===== config.mk =====
export PLATFORM = asap7
export DESIGN_NAME = uart_rx_frame
export DESIGN_NICKNAME = d
export VERILOG_FILES = /design/src/rtl/uart_rx_frame.sv
export SDC_FILE = /design/constraint.sdc
export NUM_CORES = 1
export LEC_CHECK = 0
export CAP_MARGIN = 40
export CORE_MARGIN = 1
export CORE_UTILIZATION = 62
export CORNER = TC
export CTS_BUF_LIST = BUFx4_ASAP7_75t_R
export DETAILED_ROUTE_END_ITERATION = 6
export DONT_BUFFER_PORTS = 1
export HOLD_SLACK_MARGIN = 2.0
export PLACE_DENSITY_LB_ADDON = 0.3
export SYNTH_ARGS = -nofsm -noshare
export SYNTH_HDL_FRONTEND = slang
export SYNTH_SLANG_ARGS = --single-unit

===== constraint.sdc =====
# times in ps, capacitances in fF
create_clock -name i_divided_clk -period 380 [get_ports i_divided_clk]
set_clock_uncertainty 15 [all_clocks]
set_input_delay 76 -clock i_divided_clk [delete_from_list [all_inputs] [get_ports i_divided_clk]]
set_output_delay 76 -clock i_divided_clk [all_outputs]
set_load 5 [all_outputs]

===== src/rtl/uart_rx_frame.sv =====
// uart_rx_frame: oversampling UART receiver with 3-sample vote, error flags and valid/ready output.
module uart_rx_frame #(
    parameter int DATA   = 8,
    parameter int PARITY = 0,
    parameter int STOP   = 1,
    parameter int OSR    = 16
) (
    input  logic            i_divided_clk,
    input  logic            i_rst_n,
    input  logic            i_en,
    input  logic            i_rx,
    input  logic            i_ready,
    output logic [DATA-1:0] o_data,
    output logic            o_valid,
    output logic            o_parity_err,
    output logic            o_frame_err,
    output logic            o_break,
    output logic            o_overrun,
    output logic            o_busy,
    output logic [2:0]      d_state
);
    localparam int SW = $clog2(OSR);
    localparam int BW = $clog2(DATA);
    typedef enum logic [2:0] {
        ST_IDLE  = 3'd0,
        ST_START = 3'd1,
        ST_DATA  = 3'd2,
        ST_PAR   = 3'd3,
        ST_STOP  = 3'd4,
        ST_WAIT  = 3'd5
    } state_t;
    state_t state, state_n;
    logic rx_m, rxs, v0, v1, vote, vt, ce, fin;
    logic ferr, ferr_n, stop0_low, s0_n, brk, perr, pbit, sidx;
    logic [SW-1:0] scnt;
    logic [BW-1:0] bidx;
    logic [DATA-1:0] shreg;
    assign o_busy  = state != ST_IDLE;
    assign d_state = state;
    always_comb begin
        vote    = (v0 & v1) | (v0 & rxs) | (v1 & rxs);
        vt      = i_en && scnt == SW'(OSR/2+1);
        ce      = i_en && scnt == SW'(OSR-1);
        fin     = state == ST_STOP && vt && sidx == 1'(STOP-1);
        ferr_n  = ferr | ~vote;
        s0_n    = sidx ? stop0_low : ~vote;
        brk     = ~|shreg & ((PARITY == 0) | ~pbit) & s0_n;
        perr    = PARITY == 0 ? 1'b0 : PARITY == 1 ? ~(^shreg ^ pbit) : (^shreg ^ pbit);
        state_n = state;
        case (state)
            ST_IDLE:  if (i_en && !rxs) state_n = ST_START;
            ST_START: if (vt && vote) state_n = ST_IDLE;
                      else if (ce) state_n = ST_DATA;
            ST_DATA:  if (ce && bidx == BW'(DATA-1)) state_n = PARITY != 0 ? ST_PAR : ST_STOP;
            ST_PAR:   if (ce) state_n = ST_STOP;
            // Completing on the vote tick leaves half a cell to catch the next start edge
            ST_STOP:  if (fin) state_n = ferr_n ? ST_WAIT : ST_IDLE;
            ST_WAIT:  if (i_en && rxs) state_n = ST_IDLE;
            default:  state_n = ST_IDLE;
        endcase
    end
    always_ff @(posedge i_divided_clk) begin
        if (!i_rst_n) state <= ST_IDLE;
        else if (i_en) state <= state_n;
    end
    always_ff @(posedge i_divided_clk) begin
        if (!i_rst_n) begin
            rx_m         <= 1'b1;
            rxs          <= 1'b1;
            scnt         <= '0;
            bidx         <= '0;
            sidx         <= 1'b0;
            v0           <= 1'b0;
            v1           <= 1'b0;
            shreg        <= '0;
            pbit         <= 1'b0;
            ferr         <= 1'b0;
            stop0_low    <= 1'b0;
            o_data       <= '0;
            o_valid      <= 1'b0;
            o_parity_err <= 1'b0;
            o_frame_err  <= 1'b0;
            o_break      <= 1'b0;
            o_overrun    <= 1'b0;
        end else begin
            rx_m <= i_rx;
            rxs  <= rx_m;
            if (i_en) begin
                scnt <= (state == ST_IDLE || state_n == ST_IDLE || ce) ? '0 : scnt + 1'b1;
                if (scnt == SW'(OSR/2-1)) v0 <= rxs;
                if (scnt == SW'(OSR/2)) v1 <= rxs;
                if (state == ST_START) begin
                    bidx <= '0;
                    sidx <= 1'b0;
                    ferr <= 1'b0;
                end
                if (state == ST_DATA && vt) shreg[bidx] <= vote;
                if (state == ST_DATA && ce) bidx <= bidx + 1'b1;
                if (state == ST_PAR && vt) pbit <= vote;
                if (state == ST_STOP && vt) begin
                    ferr      <= ferr_n;
                    stop0_low <= s0_n;
                end
                if (state == ST_STOP && ce) sidx <= 1'b1;
            end
            // A completion while a frame is still held and not leaving is dropped
            if (fin && (!o_valid || i_ready)) begin
                o_data       <= shreg;
                o_parity_err <= perr;
                o_frame_err  <= ferr_n;
                o_break      <= brk;
                o_valid      <= 1'b1;
                o_overrun    <= 1'b0;
            end else if (fin) begin
                o_overrun <= 1'b1;
            end else if (o_valid && i_ready) begin
                o_valid   <= 1'b0;
                o_overrun <= 1'b0;
            end
        end
    end
endmodule


---- Word level (Yosys, flattened, before mapping) ----
Index checks and enable logic that the tools add are counted.
word-level totals
  register bits ........................... 37
  bits of input ports ..................... 5
  output and inout bits ................... 17
cells by class
  reductions and logical operators ........ 38
  equality and inequality tests ........... 11
  $lt $le $gt $ge ......................... 2
  mux-type cells .......................... 23
  add/subtract/negate cells ............... 2
  bitwise operators ....................... 10
operators with widths
  cell                                                                   count
  3-bit two-way mux                                                      10
  3-bit case mux with 6 select lines                                     1
  2-bit AND reduction                                                    8
  1-bit logical AND                                                      14
  4-bit equality test, second input constant                             3
  2-bit nonzero test                                                     5
  3-bit equality test, second input constant                             3
  1-bit two-way mux                                                      9
  8-bit bitwise mux                                                      1
  8-bit OR reduction                                                     1
  3-bit by 2-bit equality test with 1-bit output, second input constant  2
  3-bit zero test                                                        2
  4-bit by 1-bit adder with 4-bit output, second input constant          1
  1-bit bitwise AND                                                      4
  4-bit by 3-bit equality test with 1-bit output, second input constant  1
  3-bit by 4-bit < comparator with 1-bit output, second input constant   1
  4-bit two-way mux                                                      1
  3-bit by 1-bit adder with 3-bit output, second input constant          1
  1-bit demux with 3-bit select                                          1
  3-bit by 1-bit equality test with 1-bit output, second input constant  1
  3-bit by 1-bit >= comparator with 1-bit output, second input constant  1
  1-bit zero test                                                        3
  1-bit logical OR                                                       3
  1-bit inverter                                                         3
  4 further kinds                                                        6

---- Longest topological paths before layout ----
Gate-level depths: netlist of the first run.
  word-level depth ........................ 12
  mapped depth ............................ 8
  depth with buffers taken out ............ 6

---- Least setup slack after synthesis of the first run ----
Ideal clock, no wire load.
  path type ............................... reg2reg
  from .................................... register scnt[0]
  to ...................................... register o_data[0]
  clock period less this slack ............ 299.3 ps
  path slack .............................. 80.7 ps
  data arrival time ....................... 264.2 ps
  data required time ...................... 344.9 ps
  cell stages (with the launch flop) ...... 8
  cell sequence ........................... DFFHQNx1 INVx3 AND5x2 AND5x2 OAI21x1 BUFx6f NAND2x1 OA211x2
on the way
  longest elaborated chain between the ends .. 5
RTL lines
  element                         line  source
  start, declared                 35    logic [SW-1:0] scnt;
  start signal, assigned          89    scnt <= (state == ST_IDLE || state_n == ST_IDLE || ce) ? '0 : scnt + 1'b1;
  4-bit equality test             42    vt = i_en && scnt == SW'(OSR/2+1);
  1-bit logical AND               42
  1-bit logical AND (2 in a row)  44    fin = state == ST_STOP && vt && sidx == 1'(STOP-1);
  1-bit logical AND               107   if (fin && (!o_valid || i_ready)) begin
  end signal, assigned            108   o_data <= shreg;
  end, declared                   13    output logic [DATA-1:0] o_data,
Every way passes these cells.
A chain may end at the register's enable or synchronous reset.

---- Final worst setup path of the first run ----
  from .................................... register scnt[0]
  to ...................................... register o_data[3]
Same word-level chain as after synthesis.

==> flow_metrics.py, run 1 <==
metrics = {
    "setup_path": {
        "cp-start-kind": "flip-flop",
        "critPathMaxFanout": 20,
        "crit_buf_inv": 1,
        "criticalPathCategory": "reg2reg",
        "crit_path_start": "scnt[0]",
        "rr_startpoint": "scnt[0]",
        "path_depth": 6,
        "cp.required_ps": 411,
        "critical_path.top_delay_family": "simple AND/OR/NAND/NOR gates",
        "endpoint_kind": "flip-flop",
        "reg2reg_depth": 6,
        "slowest_stage": "DFFHQNx1",
        "slowest_delay_ps": 79,
        "crit_path_cell_trace": "INVx3 > AND5x2 > AND5x2 > OAI21x1 > NAND2x1 > OA211x2",
        "arrival_ps": 377,
        "reg2reg_setup_slack_ps": 34,
        "r2r_end": "o_data[3]",
        "crit_top_cell": "AND5x2",
    },
    "sta": {
        "rsz0062_at_grt": "no",
        "slew_viol_final": 0,
        "fin_crit_sh_pct": 91.0,
        "max_slew.worst_pin.slew_ps": 156,
        "slew_headroom_pct": 51.1,
        "setup_tns_ps": 0,
        "finalSetupViolCount": 0,
        "max_freq_mhz": 2890,
        "hold_viol_final": 0,
        "worst_slack_ps": 34.3,
        "post-route-min-period_ps": 346,
    },
    "logic_synthesis": {
        "synth.most_common_cell": "DFFHQNx1",
        "yosys.area_share.simple_pct": 27.9,
        "netlist_area_um2": 28.7,
        "syn_nets": 235,
        "ys_ff_latch": 37,
        "syn_area_per_cell_um2": 0.125,
        "synthXorXnorAreaFrac_pct": 1.12,
        "synth_top_area_share_pct": 37.6,
        "ys.flop_type": "DFFHQNx1",
        "yosys_warnings": 1,
        "synthCells": 230,
        "synth_adder_area_share_pct": 0.914,
        "synth_area_leader_cell": "DFFHQNx1",
        "synth_comb_area_leader": "simple AND/OR/NAND/NOR gates",
        "yosysSeqAreaShare_pct": 37.6,
        "synth_commonest_cells": "DFFHQNx1, INVx1, NAND2x1",
        "synth_compound_area_share_pct": 21.1,
        "async_flop_share_pct": 0,
        "synthTopCellsByArea": "DFFHQNx1, OA211x2, NAND2x1, INVx1, OR3x1",
        "synthDistinctLibCells": 39,
    },
    "floorplan": {
        "io_pins": 22,
        "core_um2": 43.7,
        "rows": 24,
        "die-area_um2": 77.5,
        "die_h_um": 8.80,
        "die_w_um": 8.80,
        "initial_core_util_pct": 65.6,
    },
    "finish": {
        "fillCellCount": 246,
        "area.growth.synth_to_final_pct": 3.91,
        "diodes": 0,
        "multi_input_area_um2": 14.7,
        "drive_above_1_share_pct": 30.7,
        "nets": 232,
        "layout.area.seq_um2": 10.8,
    },
    "pwr": {
        "leakagePower_nw": 27.5,
        "pwr-share-seq_pct": 58.1,
        "peakVddDrop_uv": 1870,
        "power_frac_comb_pct": 6.5,
        "power.density_nw_per_um2": 6760,
        "power.switching_mw": 0.0530,
        "p_int_mw": 0.149,
        "clockPowerShare_pct": 35.5,
        "netSwitchingFraction_pct": 26.3,
    },
    "routing": {
        "wire_per_inst_um": 1.66,
        "maxUsedRoutingLayer": "M5",
        "drcViolationCount": 0,
        "wl_m2_um": 176,
        "wl_m3_um": 226,
        "wl_m4_um": 42,
        "drtIter0Drc": 37,
        "route.vias.total": 1943,
        "avgViaCountPerCell": 7.04,
        "ant_nets": 0,
        "routed_wl_um": 457,
        "drt_pass1_iterations": 3,
    },
    "global_route": {
        "grt_pass1_vias": 1826,
        "track_usage_pct": 7.63,
        "grt_overflow": 0,
        "grt_start_max_net_pins": 37,
        "grt_pass1_wl_um": 767,
    },
    "clock_tree": {
        "cts_tree": "done",
        "cts_buffers": 5,
        "holdBufCountCts": 2,
        "cts-resized-gates": 0,
        "cts.path.max_buffers": 2,
        "cts-root-buf": "BUFx4",
        "cts_setup_buffers": 0,
        "cts.sinks": 37,
        "clock_latency_ps": 57,
        "path_clk_slew_ps": 25,
        "cts-htree-levels": 2,
    },
    "min_path": {
        "hp-start": "i_rst_n",
        "holdCritPathClass": "in2reg",
        "hold_depth": 1,
        "hold_end": "o_valid",
    },
    "placement": {
        "post-place-ws_ps": 36.6,
        "hpwlAfterDp_um": 335,
        "portBuffers": 0,
        "gp_congestion": 0.493,
    },
    "job": {
        "maxCapViolCount": 0,
    },
    "status": {
        "status": "completed",
    },
}
[state kept, by name, indices dropped and copies added (netlist names)]
| name | cells |
|---|---|
| d_state | 3 |
| v0 | 1 |
| bidx | 3 |
| rx_m | 1 |
| o_frame_err | 1 |
| sidx | 1 |
| ferr | 1 |
| o_break | 1 |
| o_data | 8 |
| o_overrun | 1 |
| rxs | 1 |
| v1 | 1 |
| scnt | 4 |
| shreg | 8 |
| o_valid | 1 |
| stop0_low | 1 |
[how the worst max path moves through the flow]
stage,endpoint,slack [ps]
final,o_data[3],34
after global routing,o_data[1],24
after CTS,o_data[3],37
after detailed placement,o_data[1],37
after global placement,o_data[2],44
after floorplan,o_data[0],81
[metal layers]
metal | track usage [%] | vias to the layer above
M1 | - | 775
M2 | 15.8 | 1047
M3 | 15.7 | 108
M4 | 3.11 | 13
M5 | 2.36 | 0
M6 | 0 | 0
M7 | 0 | -
[logic make-up (layout without fill, tap and decap cells)]
group | Yosys count | after routing
buffers and inverters | 53 | 51
other | 1 | 1
AO/OA/AOI/OAI | 52 | 52
flip-flops | 37 | 37
adder cells (fa/ha/maj) | 2 | 2
XOR/XNOR | 2 | 2
AND/OR/NAND/NOR | 83 | 83
[layout make-up]
type	instances	share of cell area, %
Clock inverter	3	0.880
Tap cell	48	4.69
Tie cell	1	0.147
Timing Repair Buffer	5	1.37
Sequential cell	37	36.2
Inverter	38	5.91
Clock buffer	5	1.71
Multi-Input combinational cell	139	49.1
[worst reg2reg max path: cells and delay by family (launching register included)]
kind | cells | stage delay (ps)
AO/OA/AOI/OAI | 2 | 92
flip-flops | 1 | 79
buffers and inverters | 1 | 22
AND/OR/NAND/NOR | 3 | 128
[stage by stage]
step	std cells	total power, mW	instance area (um2)	hold slack (ps)	util (%)
detailed placement	266	0.134	28.9	32.0	66.1
finish	276	0.202	29.8	4.15	68.2
global placement	266	0.134	28.9	31.6	66.1
CTS	276	0.202	29.8	2.94	68.2
global route	276	0.205	29.8	3.39	68.2
floorplan	230	0.136	28.7	30.7	-
[power groups by stage]
stage          combinational, mW  sequential, mW  clock, mW
2_1_floorplan             0.0148           0.121          0
3_3_place_gp              0.0124           0.122          0
3_5_place_dp              0.0125           0.122          0
4_1_cts                   0.0130           0.117     0.0715
5_1_grt                   0.0135           0.117     0.0745
6_report                  0.0130           0.117     0.0715
[cell usage in the layout, fill, tap and decap left out, drive strengths merged]
cell type,Yosys,layout
AO33,1,1
OR3,16,16
OA211,24,24
OR5,2,2
OR4,3,3
OAI21,3,3
OAI22,2,2
AND2,5,5
NAND2,26,26
INV,38,41
AO21,7,7
NAND3,1,1
MAJ,2,2
OR2,4,4
XNOR2,2,2
NOR2,8,8
BUF,15,10
AOI21,5,5
DFFHQN,37,37
AND3,10,10
OA21,6,6
AOI211,1,1
OA31,1,1
AND5,3,3
AO32,1,1
AO221,1,1
AND4,5,5
TIELO,1,1
Power figures use the tool's default switching activity.
==> run 2: changes to the inputs <==
HOLD_SLACK_MARGIN = 12.0   (was 2.0)
SLEW_MARGIN = 20   (was not set)
==> run 2 against run 1 <==
  * Cell count increased by 0.72%
  * Design area increased by 0.49%
  * Global-route usage increased by 0.085 points
  * Critical path type unchanged
  * Highest routed layer unchanged
==> flow_metrics.py, run 2 (synthesis results as in run 1) <==
metrics = {
    "pwr": {
        "clockPowerShare_pct": 35.3,
        "power_frac_comb_pct": 6.8,
        "p_int_mw": 0.149,
        "power_mw": 0.202,
        "leakagePower_nw": 27.7,
        "peakVddDrop_uv": 1780,
        "power.density_nw_per_um2": 6740,
        "power.switching_mw": 0.0532,
        "netSwitchingFraction_pct": 26.3,
        "pwr-share-seq_pct": 57.9,
    },
    "floorplan": {
        "io_pins": 22,
        "die-area_um2": 77.5,
        "rows": 24,
        "initial_core_util_pct": 65.6,
        "die_h_um": 8.80,
        "core_um2": 43.7,
        "die_w_um": 8.80,
    },
    "finish": {
        "nets": 234,
        "final_common_cell": "DFFHQNx1",
        "fin_area_um2": 30.0,
        "layout_common_cells": "DFFHQNx1, INVx1, NAND2x1, OA211x2, OR3x1",
        "diodes": 0,
        "area.growth.synth_to_final_pct": 4.42,
        "top_regs": "o_data: 8 flops, shreg: 8 flops, scnt: 4 flops",
        "drive_above_1_share_pct": 31.3,
    },
    "sta": {
        "rsz0062_at_grt": "no",
        "post-route-min-period_ps": 347,
        "finalSetupViolCount": 0,
        "slew_viol_final": 0,
        "fin_crit_sh_pct": 91.2,
        "slew_headroom_pct": 50.9,
        "max_freq_mhz": 2880,
        "setup_tns_ps": 0,
        "hold_viol_final": 0,
        "max_slew.worst_pin.slew_ps": 157,
    },
    "routing": {
        "avgViaCountPerCell": 7.05,
        "drcViolationCount": 0,
        "drt_pass1_iterations": 4,
        "wire_per_inst_um": 1.66,
        "routed_wl_um": 461,
        "ant_nets": 0,
        "drtIter0Drc": 25,
        "route.vias.total": 1961,
    },
    "setup_path": {
        "critPathMaxFanout": 20,
        "endpoint_kind": "flip-flop",
        "criticalPathCategory": "reg2reg",
        "arrival_ps": 377,
        "cp-start-kind": "flip-flop",
        "cp.required_ps": 410,
    },
    "global_route": {
        "grt_overflow": 0,
        "track_usage_pct": 7.72,
        "grt_pass1_wl_um": 775,
        "grt_start_max_net_pins": 29,
        "grt_pass1_vias": 1858,
    },
    "clock_tree": {
        "cts-htree-levels": 2,
        "cts.path.max_buffers": 2,
        "cts-resized-gates": 0,
        "cts-root-buf": "BUFx4",
        "cts_tree": "done",
        "cts_setup_buffers": 0,
        "holdBufCountCts": 3,
        "cts_buffers": 5,
        "clock_latency_ps": 57,
        "path_clk_slew_ps": 25,
        "cts.sinks": 37,
    },
    "min_path": {
        "holdCritPathClass": "in2reg",
    },
    "placement": {
        "portBuffers": 0,
        "hpwlAfterDp_um": 335,
        "dpl_cell_area_um2": 28.9,
        "gp_congestion": 0.493,
    },
    "job": {
        "maxCapViolCount": 0,
    },
    "status": {
        "status": "completed",
    },
}
## run 2: cell types whose count changed in the layout (fill, tap and decap cells not counted), sizes merged
cell and delta:
BUF +2
## run 2: cell type report
cell class	count	area [um2]
sequential	37	10.8
multi-input combinational	139	14.7
fill	246	13.8
clock buffer	5	0.510
tie	1	0.0437
inverter	38	1.76
tap	48	1.40
timing repair buffer	7	0.554
clock inverter	3	0.262
## run 2: through the flow
stage	cells	setup slack [ps]	utilization (%)	hold WS (ps)
after global placement	266	43.6	66.1	31.6
after floorplan	230	80.7	-	30.7
after CTS	277	37.1	68.4	12.7
final	278	33.3	68.5	15.1
after global routing	278	23.8	68.5	12.9
after detailed placement	266	36.6	66.1	32.0
## run 2: worst paths after layout
| path | from | to | slack (ps) | cells after the start |
|---|---|---|---|---|
| max | scnt[0] | o_data[3] | 33 | 6 |
| min | i_en | scnt[1] | 15 | 2 |
| max reg2reg | scnt[0] | o_data[3] | 33 | 6 |
| min reg2reg | rx_m | rxs | 32 | 1 |
## run 2: per-layer routing
| layer | vias to the layer above | wire, um | global-route usage (%) |
|---|---|---|---|
| M4 | 14 | 46 | 3.22 |
| M1 | 779 | - | - |
| M7 | - | 0 | 0 |
| M5 | 0 | 12 | 2.64 |
| M2 | 1063 | 174 | 15.9 |
| M6 | 0 | 0 | 0 |
| M3 | 105 | 228 | 15.7 |
## run 2: power by group through the flow
stage          clock (mW)  sequential [mW]  combinational (mW)
2_1_floorplan           0            0.121              0.0148
3_3_place_gp            0            0.122              0.0124
3_5_place_dp            0            0.122              0.0125
4_1_cts            0.0715            0.117              0.0135
5_1_grt            0.0745            0.117              0.0143
6_report           0.0713            0.117              0.0138
## run 2: worst max-delay path: stages, from the launching register on
cell	delay, ps
DFFHQNx1	78
INVx3	21
AND5x2	44
AND5x2	52
OAI21x1	62
NAND2x1	28
OA211x2	31
==> run 3: changes to the inputs <==
--- a/constraint.sdc
+++ b/constraint.sdc
@@ -4,3 +4,3 @@
 set_input_delay 76 -clock i_divided_clk [delete_from_list [all_inputs] [get_ports i_divided_clk]]
 set_output_delay 76 -clock i_divided_clk [all_outputs]
-set_load 5 [all_outputs]
+set_load 0.5 [all_outputs]
==> run 3 against run 2 <==
  * Clock power rose by 1%
  * Via count fell by 3.0%
  * Sequential share of layout area up 0.19 points
  * Clock-buffer cell count stayed put
  * Setup slack improved by 0.26 ps
  * Largest cell class unchanged
==> flow_metrics.py, run 3 (synthesis results as in run 1) <==
metrics = {
    "routing": {
        "ant_nets": 0,
        "route.vias.total": 1903,
        "wire_per_inst_um": 1.70,
        "drt_pass1_iterations": 4,
        "drcViolationCount": 0,
        "drtIter0Drc": 52,
        "avgViaCountPerCell": 6.89,
        "routed_wl_um": 470,
    },
    "pwr": {
        "power.density_nw_per_um2": 6740,
        "leakagePower_nw": 27.4,
        "peakVddDrop_uv": 1740,
    },
    "sta": {
        "fin_crit_sh_pct": 91.2,
        "hold_viol_final": 0,
        "setup_tns_ps": 0,
        "rsz0062_at_grt": "no",
        "max_slew.worst_pin.slew_ps": 154,
        "slew_headroom_pct": 52.0,
        "max_freq_mhz": 2890,
        "post-route-min-period_ps": 346,
        "slew_viol_final": 0,
        "finalSetupViolCount": 0,
    },
    "setup_path": {
        "crit_buf_inv": 1,
        "slowest_stage": "DFFHQNx1",
        "reg2reg_depth": 6,
        "rr_startpoint": "scnt[0]",
        "slowest_delay_ps": 78,
        "crit_path_cell_trace": "INVx3 > AND5x2 > AND5x2 > OAI21x1 > NAND2x1 > OA211x2",
        "cp.required_ps": 410,
        "arrival_ps": 377,
        "endpoint_kind": "flip-flop",
        "crit_top_cell": "AND5x2",
        "cp-start-kind": "flip-flop",
        "critPathMaxFanout": 20,
        "reg2reg_setup_slack_ps": 34,
        "critical_path.top_delay_family": "simple AND/OR/NAND/NOR gates",
        "r2r_end": "o_data[3]",
        "criticalPathCategory": "reg2reg",
    },
    "finish": {
        "nets": 232,
        "top_regs": "o_data: 8 flops, shreg: 8 flops, scnt: 4 flops",
        "final_common_cell": "DFFHQNx1",
        "layout_common_cells": "DFFHQNx1, INVx1, NAND2x1, OA211x2, OR3x1",
        "multi_input_area_um2": 14.7,
        "drive_above_1_share_pct": 30.7,
        "fillCellCount": 239,
        "diodes": 0,
        "area.growth.synth_to_final_pct": 3.86,
        "layout.area.seq_um2": 10.8,
        "fin_area_um2": 29.8,
        "fin_util_pct": 68.2,
    },
    "status": {
        "status": "completed",
    },
    "clock_tree": {
        "path_clk_slew_ps": 25,
        "cts-root-buf": "BUFx4",
        "cts.sinks": 37,
        "cts.path.max_buffers": 2,
        "cts-resized-gates": 0,
        "cts_tree": "done",
        "clock_latency_ps": 57,
        "holdBufCountCts": 3,
        "cts-htree-levels": 2,
        "cts_setup_buffers": 0,
        "cts_buffers": 5,
    },
    "global_route": {
        "grt_pass1_vias": 1821,
        "grt_pass1_wl_um": 808,
        "grt_start_max_net_pins": 29,
        "track_usage_pct": 8.10,
        "grt_overflow": 0,
    },
    "floorplan": {
        "die_h_um": 8.80,
        "initial_core_util_pct": 65.6,
        "core_um2": 43.7,
        "die_w_um": 8.80,
        "io_pins": 22,
        "die-area_um2": 77.5,
        "rows": 24,
    },
    "min_path": {
        "hp-start": "i_en",
        "hold_depth": 2,
        "holdCritPathClass": "in2reg",
        "hold_end": "d_state[2]",
    },
    "placement": {
        "portBuffers": 0,
        "dpl_cell_area_um2": 28.8,
        "gp_congestion": 0.493,
        "hpwlAfterDp_um": 336,
    },
    "job": {
        "maxCapViolCount": 0,
    },
}
==> run 3: power breakdown <==
part / switching (mW) / leakage [nW] / internal, mW
Sequential: 0.00155 / 8.11 / 0.115
Clock: 0.0440 / 0.904 / 0.0279
Combinational: 0.00665 / 18.4 / 0.00532
==> run 3: per-stage QoR <==
step | setup WS [ps] | total power, mW | std cells | hold WS (ps)
2_1_floorplan | 80.7 | 0.134 | 230 | 30.7
3_3_place_gp | 43.5 | 0.133 | 265 | 31.6
3_5_place_dp | 35.4 | 0.133 | 265 | 33.6
4_1_cts | 34.9 | 0.201 | 276 | 12.4
5_1_grt | 22.0 | 0.205 | 276 | 12.7
6_report | 33.5 | 0.201 | 276 | 13.3
==> run 3: cell type report <==
type | instances | area share, %
clock inverter | 3 | 0.880
inverter | 38 | 5.92
sequential | 37 | 36.2
multi-input combinational | 139 | 49.1
tie | 1 | 0.147
timing repair buffer | 5 | 1.32
tap | 48 | 4.69
clock buffer | 5 | 1.71
==> run 3: worst max-delay path by stage <==
stage / start / end / cells past startpoint / slack, ps
after floorplan: scnt[0] / o_data[0] / 7 / 81
after global placement: scnt[0] / o_data[2] / 6 / 43
after detailed placement: scnt[0] / o_data[3] / 6 / 35
after CTS: scnt[0] / o_data[3] / 6 / 35
after global routing: scnt[0] / o_data[3] / 6 / 22
final: scnt[0] / o_data[3] / 6 / 34
==> run 3: layer usage <==
metal | wire length [um] | GRT usage (%) | part of all wire, %
M7 | 0 | 0 | 0
M6 | 0 | 0 | 0
M5 | 11 | 2.86 | 2.3
M3 | 238 | 16.3 | 51
M4 | 42 | 2.52 | 8.9
M2 | 178 | 17.6 | 38
